[config.mk]
export PLATFORM = asap7
export DESIGN_NAME = rgb_frame_gen
export DESIGN_NICKNAME = d
export VERILOG_FILES = /design/src/rtl/rgb_frame_gen.sv
export SDC_FILE = /design/constraint.sdc
export NUM_CORES = 1
export LEC_CHECK = 0
export ABC_CLOCK_PERIOD_IN_PS = 700
export BUFFER_PORTS_ARGS = -buffer_cell BUFx2_ASAP7_75t_R
export CORE_AREA = 1.5 1.5 17.3 17.5
export CORNER = WC
export CTS_CLUSTER_DIAMETER = 10
export DETAILED_ROUTE_END_ITERATION = 6
export DIE_AREA = 0 0 18.8 19
export HOLD_SLACK_MARGIN = 5.0
export PLACE_DENSITY = 0.89
export SYNTH_ARGS = -nofsm -noshare
export SYNTH_HDL_FRONTEND = slang
export SYNTH_SLANG_ARGS = --single-unit
[constraint.sdc]
# times in ps, capacitances in fF
create_clock -name clk -period 700 [get_ports clk]
set_clock_uncertainty 20 [all_clocks]
set_input_delay 140 -clock clk [delete_from_list [all_inputs] [get_ports clk]]
set_output_delay 140 -clock clk [all_outputs]
set_load 10 [all_outputs]
[src/rtl/rgb_frame_gen.sv]
`default_nettype none
// ---------------------------------------------------------------------------
// rgb_frame_gen : parametrised RGB test-pattern frame source with framing,
// coordinates, frame limit and backpressure. Optional: PATTERN_CHECKSUM_EN.
// Revision: 1.0
// ---------------------------------------------------------------------------
module rgb_frame_gen #(
  parameter int DATA_WIDTH    = 8,
  parameter int COORD_WIDTH   = 12,
  parameter int IMG_WIDTH     = 1920,
  parameter int IMG_HEIGHT    = 1080,
  parameter int LVALID_OFFSET = 10,
  parameter int FRAME_GAP     = 5
) (
  input  logic                      clk,
  input  logic                      reset,
  input  logic                      i_enable,
  input  logic [2:0]                i_mode,
  input  logic [3*DATA_WIDTH-1:0]   i_color,
  input  logic [15:0]               i_num_frames,
  input  logic                      i_ready,
  output logic                      o_valid,
  output logic                      o_lvalid,
  output logic                      o_fvalid,
  output logic                      o_sof,
  output logic                      o_eof,
  output logic [DATA_WIDTH-1:0]     o_red,
  output logic [DATA_WIDTH-1:0]     o_green,
  output logic [DATA_WIDTH-1:0]     o_blue,
  output logic [3*DATA_WIDTH-1:0]   o_rgb,
  output logic [COORD_WIDTH-1:0]    o_x,
  output logic [COORD_WIDTH-1:0]    o_y,
  output logic [15:0]               o_frame_cnt,
  output logic                      o_done,
  output logic [31:0]               o_checksum
);

  localparam int PW = 3 * DATA_WIDTH;
  localparam logic [COORD_WIDTH-1:0] LAST_X  = COORD_WIDTH'(IMG_WIDTH - 1);
  localparam logic [COORD_WIDTH-1:0] LAST_Y  = COORD_WIDTH'(IMG_HEIGHT - 1);
  localparam logic [15:0]            HB_LAST = 16'(LVALID_OFFSET - 1);
  localparam logic [15:0]            VB_LAST = 16'(FRAME_GAP - 1);

  typedef enum logic [2:0] {IDLE, ACTIVE, HBLANK, VBLANK, DONE} state_t;

  state_t                 state, state_nxt;
  logic [COORD_WIDTH-1:0] x, y, x_nxt, y_nxt;
  logic [15:0]            bcnt, bcnt_nxt, frame_cnt_nxt;
  logic [2:0]             mode, mode_nxt;
  logic [PW-1:0]          color, color_nxt, pcnt, pcnt_nxt, rgb_nxt;
  logic                   arm, arm_nxt, xfer, latch;
  logic [COORD_WIDTH+2:0] xs;
  logic [2:0]             bar, bar_bits;

  always_comb begin
    state_nxt     = state;
    x_nxt         = x;
    y_nxt         = y;
    bcnt_nxt      = bcnt;
    frame_cnt_nxt = o_frame_cnt;
    pcnt_nxt      = pcnt;
    arm_nxt       = arm;
    latch         = 1'b0;
    xfer          = (state == ACTIVE) && i_ready;
    case (state)
      // Enable is sampled into arm first, giving one extra cycle before the first pixel.
      IDLE: begin
        if (arm) begin
          state_nxt = ACTIVE;
          x_nxt     = '0;
          y_nxt     = '0;
          pcnt_nxt  = '0;
          arm_nxt   = 1'b0;
        end else if (i_enable) begin
          arm_nxt       = 1'b1;
          latch         = 1'b1;
          frame_cnt_nxt = '0;
        end
      end
      ACTIVE: begin
        if (xfer) begin
          pcnt_nxt = pcnt + PW'(1);
          if (o_eof) frame_cnt_nxt = o_frame_cnt + 16'd1;
          if (x == LAST_X) begin
            state_nxt = HBLANK;
            x_nxt     = '0;
            bcnt_nxt  = '0;
          end else begin
            x_nxt = x + COORD_WIDTH'(1);
          end
        end
      end
      HBLANK: begin
        if (bcnt == HB_LAST) begin
          bcnt_nxt = '0;
          if (y == LAST_Y) begin
            state_nxt = VBLANK;
            y_nxt     = '0;
          end else begin
            state_nxt = ACTIVE;
            y_nxt     = y + COORD_WIDTH'(1);
          end
        end else begin
          bcnt_nxt = bcnt + 16'd1;
        end
      end
      VBLANK: begin
        if (bcnt == VB_LAST) begin
          bcnt_nxt = '0;
          if (i_num_frames != 16'd0 && o_frame_cnt == i_num_frames) begin
            state_nxt = DONE;
          end else if (!i_enable) begin
            state_nxt = IDLE;
          end else begin
            state_nxt = ACTIVE;
            pcnt_nxt  = '0;
            latch     = 1'b1;
          end
        end else begin
          bcnt_nxt = bcnt + 16'd1;
        end
      end
      DONE: if (!i_enable) state_nxt = IDLE;
      default: state_nxt = IDLE;
    endcase
    mode_nxt  = latch ? i_mode  : mode;
    color_nxt = latch ? i_color : color;
  end

  // Pattern is evaluated on the next coordinate so the pixel registers alongside it.
  always_comb begin
    xs  = {x_nxt, 3'b000};
    bar = 3'(xs / (COORD_WIDTH + 3)'(IMG_WIDTH));
    case (bar)
      3'd0:    bar_bits = 3'b111;
      3'd1:    bar_bits = 3'b110;
      3'd2:    bar_bits = 3'b011;
      3'd3:    bar_bits = 3'b010;
      3'd4:    bar_bits = 3'b101;
      3'd5:    bar_bits = 3'b100;
      3'd6:    bar_bits = 3'b001;
      default: bar_bits = 3'b000;
    endcase
    case (mode_nxt)
      3'd1:    rgb_nxt = {3{DATA_WIDTH'(x_nxt)}};
      3'd2:    rgb_nxt = {3{DATA_WIDTH'(y_nxt)}};
      3'd3:    rgb_nxt = {{DATA_WIDTH{bar_bits[2]}}, {DATA_WIDTH{bar_bits[1]}},
                          {DATA_WIDTH{bar_bits[0]}}};
      3'd4:    rgb_nxt = {PW{x_nxt[4] ^ y_nxt[4]}};
      3'd5:    rgb_nxt = pcnt_nxt;
      default: rgb_nxt = color_nxt;
    endcase
  end

  always_ff @(posedge clk) begin
    if (reset) begin
      state       <= IDLE;
      x           <= '0;
      y           <= '0;
      bcnt        <= '0;
      mode        <= '0;
      color       <= '0;
      pcnt        <= '0;
      arm         <= 1'b0;
      o_valid     <= 1'b0;
      o_lvalid    <= 1'b0;
      o_fvalid    <= 1'b0;
      o_sof       <= 1'b0;
      o_eof       <= 1'b0;
      o_rgb       <= '0;
      o_frame_cnt <= '0;
      o_done      <= 1'b0;
    end else begin
      state       <= state_nxt;
      x           <= x_nxt;
      y           <= y_nxt;
      bcnt        <= bcnt_nxt;
      mode        <= mode_nxt;
      color       <= color_nxt;
      pcnt        <= pcnt_nxt;
      arm         <= arm_nxt;
      o_valid     <= (state_nxt == ACTIVE);
      o_lvalid    <= (state_nxt == ACTIVE);
      o_fvalid    <= (state_nxt == ACTIVE) || (state_nxt == HBLANK);
      o_sof       <= (state_nxt == ACTIVE) && (x_nxt == '0) && (y_nxt == '0);
      o_eof       <= (state_nxt == ACTIVE) && (x_nxt == LAST_X) && (y_nxt == LAST_Y);
      o_rgb       <= (state_nxt == ACTIVE) ? rgb_nxt : '0;
      o_frame_cnt <= frame_cnt_nxt;
      o_done      <= (state_nxt == DONE);
    end
  end

  assign o_x     = x;
  assign o_y     = y;
  assign o_red   = o_rgb[3*DATA_WIDTH-1:2*DATA_WIDTH];
  assign o_green = o_rgb[2*DATA_WIDTH-1:DATA_WIDTH];
  assign o_blue  = o_rgb[DATA_WIDTH-1:0];

`ifdef PATTERN_CHECKSUM_EN
  logic [31:0] acc;

  // The eof pixel is folded in directly so the frame sum is ready right after eof.
  always_ff @(posedge clk) begin
    if (reset) begin
      acc        <= '0;
      o_checksum <= '0;
    end else if (xfer) begin
      if (o_eof) begin
        o_checksum <= acc + 32'(o_rgb);
        acc        <= '0;
      end else begin
        acc <= acc + 32'(o_rgb);
      end
    end
  end
`else
  assign o_checksum = '0;
`endif

endmodule
`default_nettype wire
# Yosys cells after proc, flatten, opt, wreduce, memory -nomap -nowiden
# Cells that the tools add are included.
[totals]
regBits = 140
latchBits = 0
ramBits = 0
rom_bits = 0
inputBits = 47
out_inout_bits = 126
elab_cells = 113
memories = 0
[classes]
n_addsub = 5
mul = 0
n_div = 1
order_cmp = 0
eq_ne = 30
shifts = 0
muxes = 43
bitwise = 2
n_reduce_logical = 17
[ops]
columns = ["op", "count"]
rows = [
  ["$mux 24", 6],
  ["$mux 16", 8],
  ["$pmux 24 s5", 1],
  ["$mux 12", 6],
  ["$pmux 24 s3", 1],
  ["$eq 12x11->1 const B", 4],
  ["$pmux 12 s2", 2],
  ["$pmux 16 s3", 1],
  ["$add 16x1->16 const B", 2],
  ["$pmux 16 s2", 1],
  ["$add 12x1->12 const B", 2],
  ["$add 24x1->24 const B", 1],
  ["$logic_not 12->1", 2],
  ["$mux 3", 8],
  ["$eq 3x2->1 const B", 7],
  ["$eq 3x3->1 const B", 7],
  ["$pmux 3 s7", 1],
  ["$eq 16x16->1", 1],
  ["$eq 16x3->1 const B", 1],
  ["$eq 16x4->1 const B", 1],
  ["$reduce_bool 16->1", 1],
  ["$div 15x11->15 const B", 1],
  ["$pmux 3 s5", 1],
  ["$eq 3x1->1 const B", 4],
  ["15 further kinds", 28],
]

# Logic depth before layout (Yosys ltp)
# Gate-level depths: netlist of run 1.
[depth]
depth_word = 8
depth_mapped = 14
depth_no_buf = 10

# Least setup slack after synthesis of run 1
# No wires, ideal clock.
[synth_timing]
path_kind = "flip-flop to flip-flop"
from = "register x[4] (netlist: o_x[4])"
to = "register bcnt[15]"
setup_time_ps = 27.6
t_arrival_ps = 759.1
required_ps = 652.4
slack_ps = -106.7
stages_incl_launch_ff = 13
path_buffers = 2
period_less_slack_ps = 806.7
path_cell_list = "DFFHQNx1 -> OR3x1 -> OR4x1 -> OA21x2 -> BUFx6f -> OR5x1 -> BUFx3 -> OR4x1 -> OR3x1 -> OR2x2 -> OR4x1 -> XOR2x2 -> AND2x4"
[synth_between]
elab_chain_len = 3
[synth_rtl]
columns = ["element", "line", "source"]
rows = [
  ["start, declared", "47", "logic [COORD_WIDTH-1:0] x, y, x_nxt, y_nxt;"],
  ["start signal, assigned", "175", "x <= x_nxt;"],
  ["$eq 12x11->1", "84", "if (x == LAST_X) begin"],
  ["$ne 2x1->1 (no line)", "--", ""],
  ["$reduce_and 3->1 (no line)", "--", ""],
  ["end signal, assigned", "177", "bcnt <= bcnt_nxt;"],
  ["end, declared", "48", "logic [15:0] bcnt, bcnt_nxt, frame_cnt_nxt;"],
]
# Every way passes these cells.
# A chain may end at the register's enable or synchronous reset.

# Final worst setup path of run 1
[layout_timing]
from = "register state[1]"
to = "register o_rgb[20]"
[layout_between]
elab_chain_len = 8
word_cells_on_any_way = 40
classes_between = "1 x div; 16 x eq/ne; 17 x mux; 2 x bitwise; 4 x reduce/logical"
[layout_rtl]
columns = ["element", "line", "source"]
rows = [
  ["start, declared", "46", "state_t state, state_nxt;"],
  ["start signal, assigned", "174", "state <= state_nxt;"],
  ["$eq 3x1->1", "64, 65", ""],
  ["$logic_and 1x1->1", "64", "xfer = (state == ACTIVE) && i_ready;"],
  ["$mux 12", "81", "if (xfer) begin"],
  ["$pmux 12 s2", "65", "case (state)"],
  ["$div 15x11->15", "133", "bar = 3'(xs / (COORD_WIDTH + 3)'(IMG_WIDTH));"],
  ["$eq 3x3->1 (tied with other cells)", "134", "case (bar)"],
  ["$pmux 3 s7", "134", ""],
  ["$pmux 24 s5", "144", "case (mode_nxt)"],
  ["end signal, assigned", "187", "o_rgb <= (state_nxt == ACTIVE) ? rgb_nxt : '0;"],
  ["end, declared", "30", "output logic [3*DATA_WIDTH-1:0] o_rgb,"],
]
# Parallel ways exist; a longest one is shown, timed or not.

==> results.cfg, run 1 <==
[clock_tree]
cts_tree = done
cts_max_level = 4
worst_skew_pair.late_latency_ps = 128
path_clk_slew_ps = 25
clock_sink_count = 139
clock_tree.buffer_depth = 2
cts_buffers = 17
clock-root-buffer = BUFx4

[worst_setup_path]
worstSetupStartpointType = flip-flop
timing_worst_setup_path_type = reg -> reg
cp-startpoint = state[1]
timing.critical_path.to_type = flip-flop
r2r-start = state[1]
cp.required_ps = 797
timing.critical_path.fanout_max = 5
crit_arrival_ps = 818

[placed_design]
dp_cells = 1414
globalplace.congestion = 0.582
port_buffers = 140
post-dp-hpwl_mm = 2.49

[route]
routed_wirelength_mm = 3.28
detailroute.wirelength.m4_um = 415
drc = 0
antenna_violating_nets_post_route = 0
firstDrtPassIters = 4
dr_wl_cell_um = 2.22
vias_post_dr = 10900
wl_m2_mm = 1.05
drtIter0Drc = 259
detailroute.wirelength.m3_mm = 1.69
viasPerCell = 7.39

[floorplan]
floorplan.die_area_um2 = 357
die-width_um = 18.8
initial_utilization_pct = 51.3
placement_rows = 58
die_height_um = 19
ioPinCount = 173
floorplan.core_area_um2 = 247

[min_path]
hold_start = reset
type_of_the_most_critical_hold_path = in -> reg

[synthesis]
post_synthesis_cells = 1038
postSynthRegisterBits = 139
synth-warning-count = 1
synthDistinctLibCells = 39
synth_seq_area_share_pct = 32.0
synth.avg_cell_area_um2 = 0.122
synth_area_um2 = 127

[power]
leakagePower_nw = 2230
peakVddDrop_mv = 2.28
post-layout-total-power_w = 0.000538
power_per_cell_area_nw_per_um2 = 3380

[layout]
share_of_cells_above_drive_strength_1_pct = 46.1
mostFrequentLayoutCell = BUFx2
finalNonFillerCells = 1474
p_r_area_growth_vs_syn_pct = 25.6
antenna_cells = 0
mostFrequentLayoutCells = BUFx2 (323), DFFHQNx1 (139), INVx1 (94), NOR2x1 (83), NAND2x1 (60)
design.final.nets = 1392

[sta]
setup_total_negative_slack_ps = -288
timing.final.crit_share_pct = 103
worst_slew_margin_relative_to_its_limit_pct = 21.5
min_period_ps = 721
hold_violations = 0
setup_viol = 22
setup_repair_after_global_routing_missed_its_margin = true
slew_violations = 0
worst_slew_pin_slew_ps = 251
timing.fmax_ghz = 1.39
worst_slack_ps = -21.3

[global_routing]
grt-ovfl-total = 0
first_global_vias = 10000
grt_use_total_pct = 10.6
grt_start_max_net_pins = 58
global_route_wire_length_before_repair_mm = 4.99

[job]
max_cap_violations = 0

[outcome]
status = finished, violations left
violations_in_the_final_reports = setup timing
## final timing paths
check                           cells past startpoint  slack (ps)        end
worst min-delay path                                3          37     o_x[0]
worst max-delay path                               12         -21  o_rgb[20]
worst min register to register                      1          63    bcnt[4]
worst max register to register                     12         -21  o_rgb[20]
## kinds of logic (layout without fill, tap and decap cells)
kind of cell / after synthesis / count (layout) / synth area share [%]
simple gates: 411 / 411 / 30.1
compound gates: 241 / 242 / 23.4
buf+inv: 214 / 502 / 10.4
flops: 139 / 139 / 32.0
xor+xnor: 29 / 29 / 3.67
fa+ha+maj: 3 / 3 / 0.311
other cells: 1 / 32 / 0.0345
## where the power goes
| part | switching (W) | leakage (nW) | internal [W] |
|---|---|---|---|
| Sequential | 0.00000264 | 356 | 0.000195 |
| Clock | 0.0000882 | 123 | 0.000122 |
| Combinational | 0.0000807 | 1750 | 0.0000464 |
## state kept, by name (all words and copies together), names as in the netlist
| name | count |
|---|---|
| color | 24 |
| bcnt | 16 |
| o_y | 12 |
| o_eof | 1 |
| state | 2 |
| o_sof | 1 |
| o_done | 1 |
| mode | 3 |
| o_fvalid | 1 |
| o_frame_cnt | 16 |
| pcnt | 24 |
| o_x | 12 |
| o_lvalid | 1 |
| arm | 1 |
| o_rgb | 24 |
## cells in the mapped netlist
cell type	count	area share, %
DFFHQNx1	139	32
BUFx2	104	6.0
INVx1	100	3.5
NOR2x1	83	5.7
NAND2x1	65	4.5
AO21x1	55	3.8
AND2x2	53	3.7
OA21x2	53	4.3
OR3x1	48	3.3
AND3x1	44	3.0
OR4x1	35	2.8
OAI21x1	34	3.1
OA211x2	25	2.3
OR2x2	25	1.7
AND4x1	24	1.9
AOI221x1	19	3.1
XNOR2x2	18	2.3
OR5x1	17	1.6
AOI211x1	14	1.9
AOI21x1	14	1.3
XOR2x2	11	1.4
AO221x1	8	0.92
AND5x1	7	0.64
BUFx6f	6	0.69
OA31x2	6	1.0
NAND3x1	5	0.63
AO22x1	3	0.31
AOI22x1	3	0.35
BUFx3	3	0.21
MAJx2	3	0.31
NOR3x1	3	0.38
AO211x2	2	0.37
AO31x2	2	0.37
AO32x1	2	0.18
AND2x4	1	0.12
AND3x2	1	0.081
AO22x2	1	0.12
INVx2	1	0.046
TIELOx1	1	0.035
## cell type report
type	count	area (um2)
Clock buffer	20	4.68
Inverter	101	4.52
Timing Repair Buffer	369	28.3
Fill cell	1060	87.9
Multi-Input combinational cell	685	74.0
Clock inverter	12	2.13
Sequential cell	139	40.5
Tie cell	32	1.40
Tap cell	116	3.38
## critical path: stages, from the launching register on
cell	delay, ps
DFFHQNx1	109
NAND2x2	23
OR5x1	88
BUFx3	41
OR3x1	51
BUFx3	36
OAI21x1	45
NAND2x1	35
OR5x1	65
OA21x2	33
OA211x2	59
OR3x1	48
OA211x2	55
## metal layers
metal,vias up,track usage [%],part of all wire [%]
M1,4142,-,-
M2,5742,22.0,32
M3,857,23.2,52
M4,144,3.42,13
M5,4,2.81,3.6
M6,0,0,0.091
M7,-,0,0
## per-stage QoR
step / setup slack (ps) / utilization [%] / hold slack [ps] / instance area [um2]
CTS: -2.39 / 63.8 / 32.5 / 157
global placement: -77.0 / 60.3 / 63.3 / 149
floorplan: -97.8 / - / 59.0 / 128
global route: -30.2 / 64.4 / 31.0 / 159
detailed placement: -80.1 / 60.3 / 62.8 / 149
finish: -21.3 / 64.4 / 37.3 / 159
## repair_timing
item                       4_1_cts  5_1_grt
cloned                           0        1
hold buffers                     0        0
setup buffers                   19       10
resized for setup               12       19
setup endpoints to repair       27       33
pin swaps                       35       23
Note: power is estimated with default switching activity, not from simulation.
==> run 2, diff against run 1 <==
==> constraint.sdc (replaced) <==
# times in ps, capacitances in fF
create_clock -name clk -period 700 [get_ports clk]
set_clock_uncertainty 20 [all_clocks]
set_input_delay 105 -clock clk [delete_from_list [all_inputs] [get_ports clk]]
set_output_delay 105 -clock clk [all_outputs]
set_load 10 [all_outputs]
==> results.cfg, run 2 (same netlist as run 1, synthesis figures left out) <==
[global_routing]
first_global_vias = 9762
grt_use_total_pct = 10.4
grt-ovfl-total = 0
global_route_wire_length_before_repair_mm = 4.82
grt_start_max_net_pins = 42

[worst_setup_path]
timing_worst_setup_path_type = reg -> reg
regToRegSetupSlack_ps = -11
cp.required_ps = 778
rr_worst_depth = 12
timing.critical_path.fanout_max = 8
r2r-start = state[1]
worstSetupStartpointType = flip-flop
worstReg2RegEnd = o_rgb[5]
timing.critical_path.to_type = flip-flop
crit_arrival_ps = 790

[placed_design]
globalplace.congestion = 0.636
dpl_cell_area_um2 = 147
post-dp-hpwl_mm = 2.48
port_buffers = 140

[clock_tree]
clock-root-buffer = BUFx4
cts_max_level = 4
clock_sink_count = 139
worst_skew_pair.late_latency_ps = 128
cts_buffers = 17
clock_tree.buffer_depth = 2
path_clk_slew_ps = 26
cts_tree = done

[min_path]
hold_start = reset
worst_hold_path.num_cells = 2
type_of_the_most_critical_hold_path = in -> reg
whs_endpoint = o_done

[outcome]
status = finished, violations left
violations_in_the_final_reports = setup timing

[sta]
timing.final.crit_share_pct = 102
hold_violations = 0
worst_slew_pin_slew_ps = 238
worst_slew_margin_relative_to_its_limit_pct = 25.6
fin_worst_hold_slack_ps = 14.2
timing.fmax_ghz = 1.41
worst_slack_ps = -11.5
min_period_ps = 711
setup_viol = 13
setup_repair_after_global_routing_missed_its_margin = true
slew_violations = 0

[power]
peakVddDrop_mv = 2.09
power_per_cell_area_nw_per_um2 = 3400
leakagePower_nw = 2150

[layout]
final.fill_count = 1066
mostFrequentLayoutCells = BUFx2 (307), DFFHQNx1 (139), INVx1 (98), NOR2x1 (83), NAND2x1 (63)
largestRegisters = color x24, o_rgb x24, pcnt x24
antenna_cells = 0
design.final.nets = 1362
p_r_area_growth_vs_syn_pct = 23.7
share_of_cells_above_drive_strength_1_pct = 44.1
mostFrequentLayoutCell = BUFx2
fin_area_um2 = 157

[floorplan]
floorplan.die_area_um2 = 357
ioPinCount = 173
placement_rows = 58
floorplan.core_area_um2 = 247
die-width_um = 18.8
die_height_um = 19
initial_utilization_pct = 51.3

[route]
firstDrtPassIters = 4
detailroute.wirelength.m3_mm = 1.65
detailroute.wirelength.m4_um = 442
routed_wirelength_mm = 3.19
vias_post_dr = 10500
drc = 0
wl_m2_um = 990
antenna_violating_nets_post_route = 0
dr_wl_cell_um = 2.21
drtIter0Drc = 231
viasPerCell = 7.28

[job]
max_cap_violations = 0
==> run 2: final cells by class <==
| cell class | count | area [um2] | share of cell area (%) |
|---|---|---|---|
| Sequential cell | 139 | 40.5 | 25.9 |
| Tap cell | 116 | 3.38 | 2.16 |
| Clock buffer | 20 | 4.36 | 2.78 |
| Timing Repair Buffer | 340 | 25.7 | 16.4 |
| Multi-Input combinational cell | 684 | 73.3 | 46.8 |
| Inverter | 101 | 4.46 | 2.85 |
| Tie cell | 32 | 1.40 | 0.894 |
| Clock inverter | 12 | 3.50 | 2.23 |
==> run 2: timing repair <==
item                                    4_1_cts  5_1_grt
hold buffers                                  0        0
pin swaps                                    20        8
endpoints found under the setup margin       26       27
gates resized for setup                      13        6
endpoints found under the hold margin         0        0
setup buffers                                13        6
==> run 2: routing by layer <==
metal  part of all wire [%]  vias up  GRT usage [%]
M5                      3.2        2           2.52
M2                       31     5440           21.1
M4                       14      120           3.83
M3                       52      867           22.7
M1                        -     4081              -
M6                        0        2              0
M7                     0.19        -          0.188
==> run 2: worst max-delay path by stage <==
stage,start,endpoint,slack (ps)
after floorplan,o_x[4],bcnt[15],-98
after global placement,i_ready,o_rgb[20],-29
after detailed placement,i_num_frames[3],o_rgb[13],-41
after CTS,o_x[1],o_rgb[5],-6
after global routing,state[1],o_rgb[5],-25
final,state[1],o_rgb[5],-11
==> run 2: metrics by stage <==
step           instances  setup TNS [ps]  power [W]  worst slack (ps)  utilization (%)
2_1_floorplan       1069            -764   0.000305             -97.8                -
3_3_place_gp        1393            -624   0.000325             -29.3             59.5
3_5_place_dp        1393            -868   0.000326             -41.3             59.5
4_1_cts             1438           -12.2   0.000530             -6.32             63.2
5_1_grt             1444            -266   0.000542             -25.0             63.4
6_report            1444           -99.4   0.000532             -11.5             63.4
==> run 2: critical path: stages, from the launching register on <==
cell and delay [ps]:
DFFHQNx1 103, NAND2x1 26, OR5x1 85, BUFx6f 39, OR4x1 64, AO221x2 67, BUFx3 36, AND2x4 28
AND2x4 29, AO211x2 38, OA211x2 50, AO211x2 60, AOI221x1 33
==> run 2: power by group <==
group	internal, W	switching [W]
Clock	0.000115	0.0000934
Combinational	0.0000437	0.0000803
Sequential	0.000195	0.00000246
==> run 3, diff against run 2 <==
--- a/config.mk
+++ b/config.mk
@@ -14,6 +14,7 @@
 export DIE_AREA = 0 0 18.8 19
 export HOLD_SLACK_MARGIN = 5.0
 export PLACE_DENSITY = 0.89
+export RECOVER_POWER = 50
 export SYNTH_ARGS = -nofsm -noshare
 export SYNTH_HDL_FRONTEND = slang
 export SYNTH_SLANG_ARGS = --single-unit
==> results.cfg, run 3 (same netlist as run 1, synthesis figures left out) <==
[clock_tree]
path_clk_slew_ps = 26
clock-root-buffer = BUFx4
cts_max_level = 4
cts_hold_buffers = 0
worst_skew_pair.late_latency_ps = 128
cts_buffers = 17
clock_sink_count = 139
clock_tree.buffer_depth = 2
cts_tree = done

[floorplan]
floorplan.die_area_um2 = 357
placement_rows = 58
floorplan.core_area_um2 = 247
die_height_um = 19
ioPinCount = 173
initial_utilization_pct = 51.3
die-width_um = 18.8

[worst_setup_path]
critical_path.top_delay_family = compound AO/OA/AOI/OAI gates
critPathSlowestCell = DFFHQNx1
worstSetupStartpointType = flip-flop
r2r-start = state[1]
crit_path_max_incr_delay_ps = 103
critical_path.n_buffers_inverters = 2
worstReg2RegEnd = o_rgb[5]
regToRegSetupSlack_ps = -11
timing_worst_setup_path_type = reg -> reg
crit_arrival_ps = 790
rr_worst_depth = 12
timing.critical_path.to_type = flip-flop
timing.critical_path.fanout_max = 8
cp.required_ps = 778
path_cells = NAND2x1 -> OR5x1 -> BUFx6f -> OR4x1 -> AO221x2 -> BUFx3 -> AND2x4 -> AND2x4 -> AO211x2 -> OA211x2 -> AO211x2 -> AOI221x1
stages_on_worst_setup_path = 12

[layout]
design.final.nets = 1362
final.fill_count = 1067
finalNonFillerCells = 1444
share_of_cells_above_drive_strength_1_pct = 44.1
p_r_area_growth_vs_syn_pct = 23.7
antenna_cells = 0
fin_util_pct = 63.4
mostFrequentLayoutCells = BUFx2 (307), DFFHQNx1 (139), INVx1 (99), NOR2x1 (83), NAND2x1 (63)
mostFrequentLayoutCell = BUFx2
largestRegisters = color x24, o_rgb x24, pcnt x24

[route]
drtIter0Drc = 231
detailroute.wirelength.m4_um = 442
wl_m2_um = 990
vias_post_dr = 10500
routed_wirelength_mm = 3.19
antenna_violating_nets_post_route = 0
detailroute.wirelength.m3_mm = 1.65
drc = 0
viasPerCell = 7.28
firstDrtPassIters = 4
dr_wl_cell_um = 2.21

[power]
power_frac_seq_pct = 37.2
p_int_w = 0.000354
post-layout-total-power_w = 0.000532
power_per_cell_area_nw_per_um2 = 3400
netSwitchingFraction_pct = 33.1
pwr-share-clk_pct = 39.2
peakVddDrop_mv = 2.09
leakagePower_nw = 2150
switching_power_w = 0.000176
gate_power_share_pct = 23.6

[min_path]
whs_endpoint = o_done
type_of_the_most_critical_hold_path = in -> reg
worst_hold_path.num_cells = 2
hold_start = reset

[job]
max_cap_violations = 0

[sta]
setup_repair_after_global_routing_missed_its_margin = true
setup_viol = 13
timing.final.crit_share_pct = 102
worst_slew_pin_slew_ps = 238
worst_slack_ps = -11.5
slew_violations = 0
timing.fmax_ghz = 1.41
hold_violations = 0
min_period_ps = 711
worst_slew_margin_relative_to_its_limit_pct = 25.6

[placed_design]
dp_cells = 1393
globalplace.congestion = 0.636
post-dp-hpwl_mm = 2.48
port_buffers = 140

[global_routing]
first_global_vias = 9762
grt_use_total_pct = 10.4
grt-ovfl-total = 0
global_route_wire_length_before_repair_mm = 4.82
grt_start_max_net_pins = 42

[outcome]
violations_in_the_final_reports = setup timing
status = finished, violations left
[run 3: worst max path at each step]
| stage | from | to |
|---|---|---|
| after floorplan | o_x[4] | bcnt[15] |
| after global placement | i_ready | o_rgb[20] |
| after detailed placement | i_num_frames[3] | o_rgb[13] |
| after CTS | o_x[1] | o_rgb[5] |
| after global routing | state[1] | o_rgb[5] |
| final | state[1] | o_rgb[5] |
[run 3: metal layers]
layer / part of all wire (%) / vias up / track usage, %
M6: 0 / 2 / 0
M1: - / 4081 / -
M5: 3.2 / 2 / 2.52
M4: 14 / 120 / 3.83
M2: 31 / 5440 / 21.1
M7: 0.19 / - / 0.188
M3: 52 / 867 / 22.7
[run 3: layout make-up]
| class | count | area [um2] | share of cell area (%) |
|---|---|---|---|
| Multi-Input combinational cell | 684 | 73.3 | 46.8 |
| Sequential cell | 139 | 40.5 | 25.9 |
| Timing Repair Buffer | 340 | 25.7 | 16.4 |
| Inverter | 101 | 4.45 | 2.84 |
| Clock buffer | 20 | 4.36 | 2.78 |
| Clock inverter | 12 | 3.50 | 2.23 |
| Tap cell | 116 | 3.38 | 2.16 |
| Tie cell | 32 | 1.40 | 0.894 |
[run 3: through the flow]
step / area [um2] / hold WS, ps / TNS [ps] / worst slack [ps]
after global placement: 147 / 63.8 / -624 / -29.3
after CTS: 156 / 12.1 / -12.2 / -6.32
final: 157 / 14.2 / -99.4 / -11.5
after detailed placement: 147 / 66.7 / -868 / -41.3
after floorplan: 128 / 59.0 / -764 / -97.8
after global routing: 157 / 9.53 / -266 / -25.0
[run 3: power by group through the flow]
stage | registers, W | logic [W] | clock network (W)
after floorplan | 0.000204 | 0.000101 | 0
after global placement | 0.000204 | 0.000120 | 0
final | 0.000198 | 0.000126 | 0.000209
after global routing | 0.000198 | 0.000130 | 0.000215
after CTS | 0.000198 | 0.000124 | 0.000208
after detailed placement | 0.000204 | 0.000122 | 0
[run 3: repair_timing]
item	CTS	global route
pin swaps	20	8
setup buffers	13	6
setup endpoints to repair	26	27
gates resized for setup	13	6
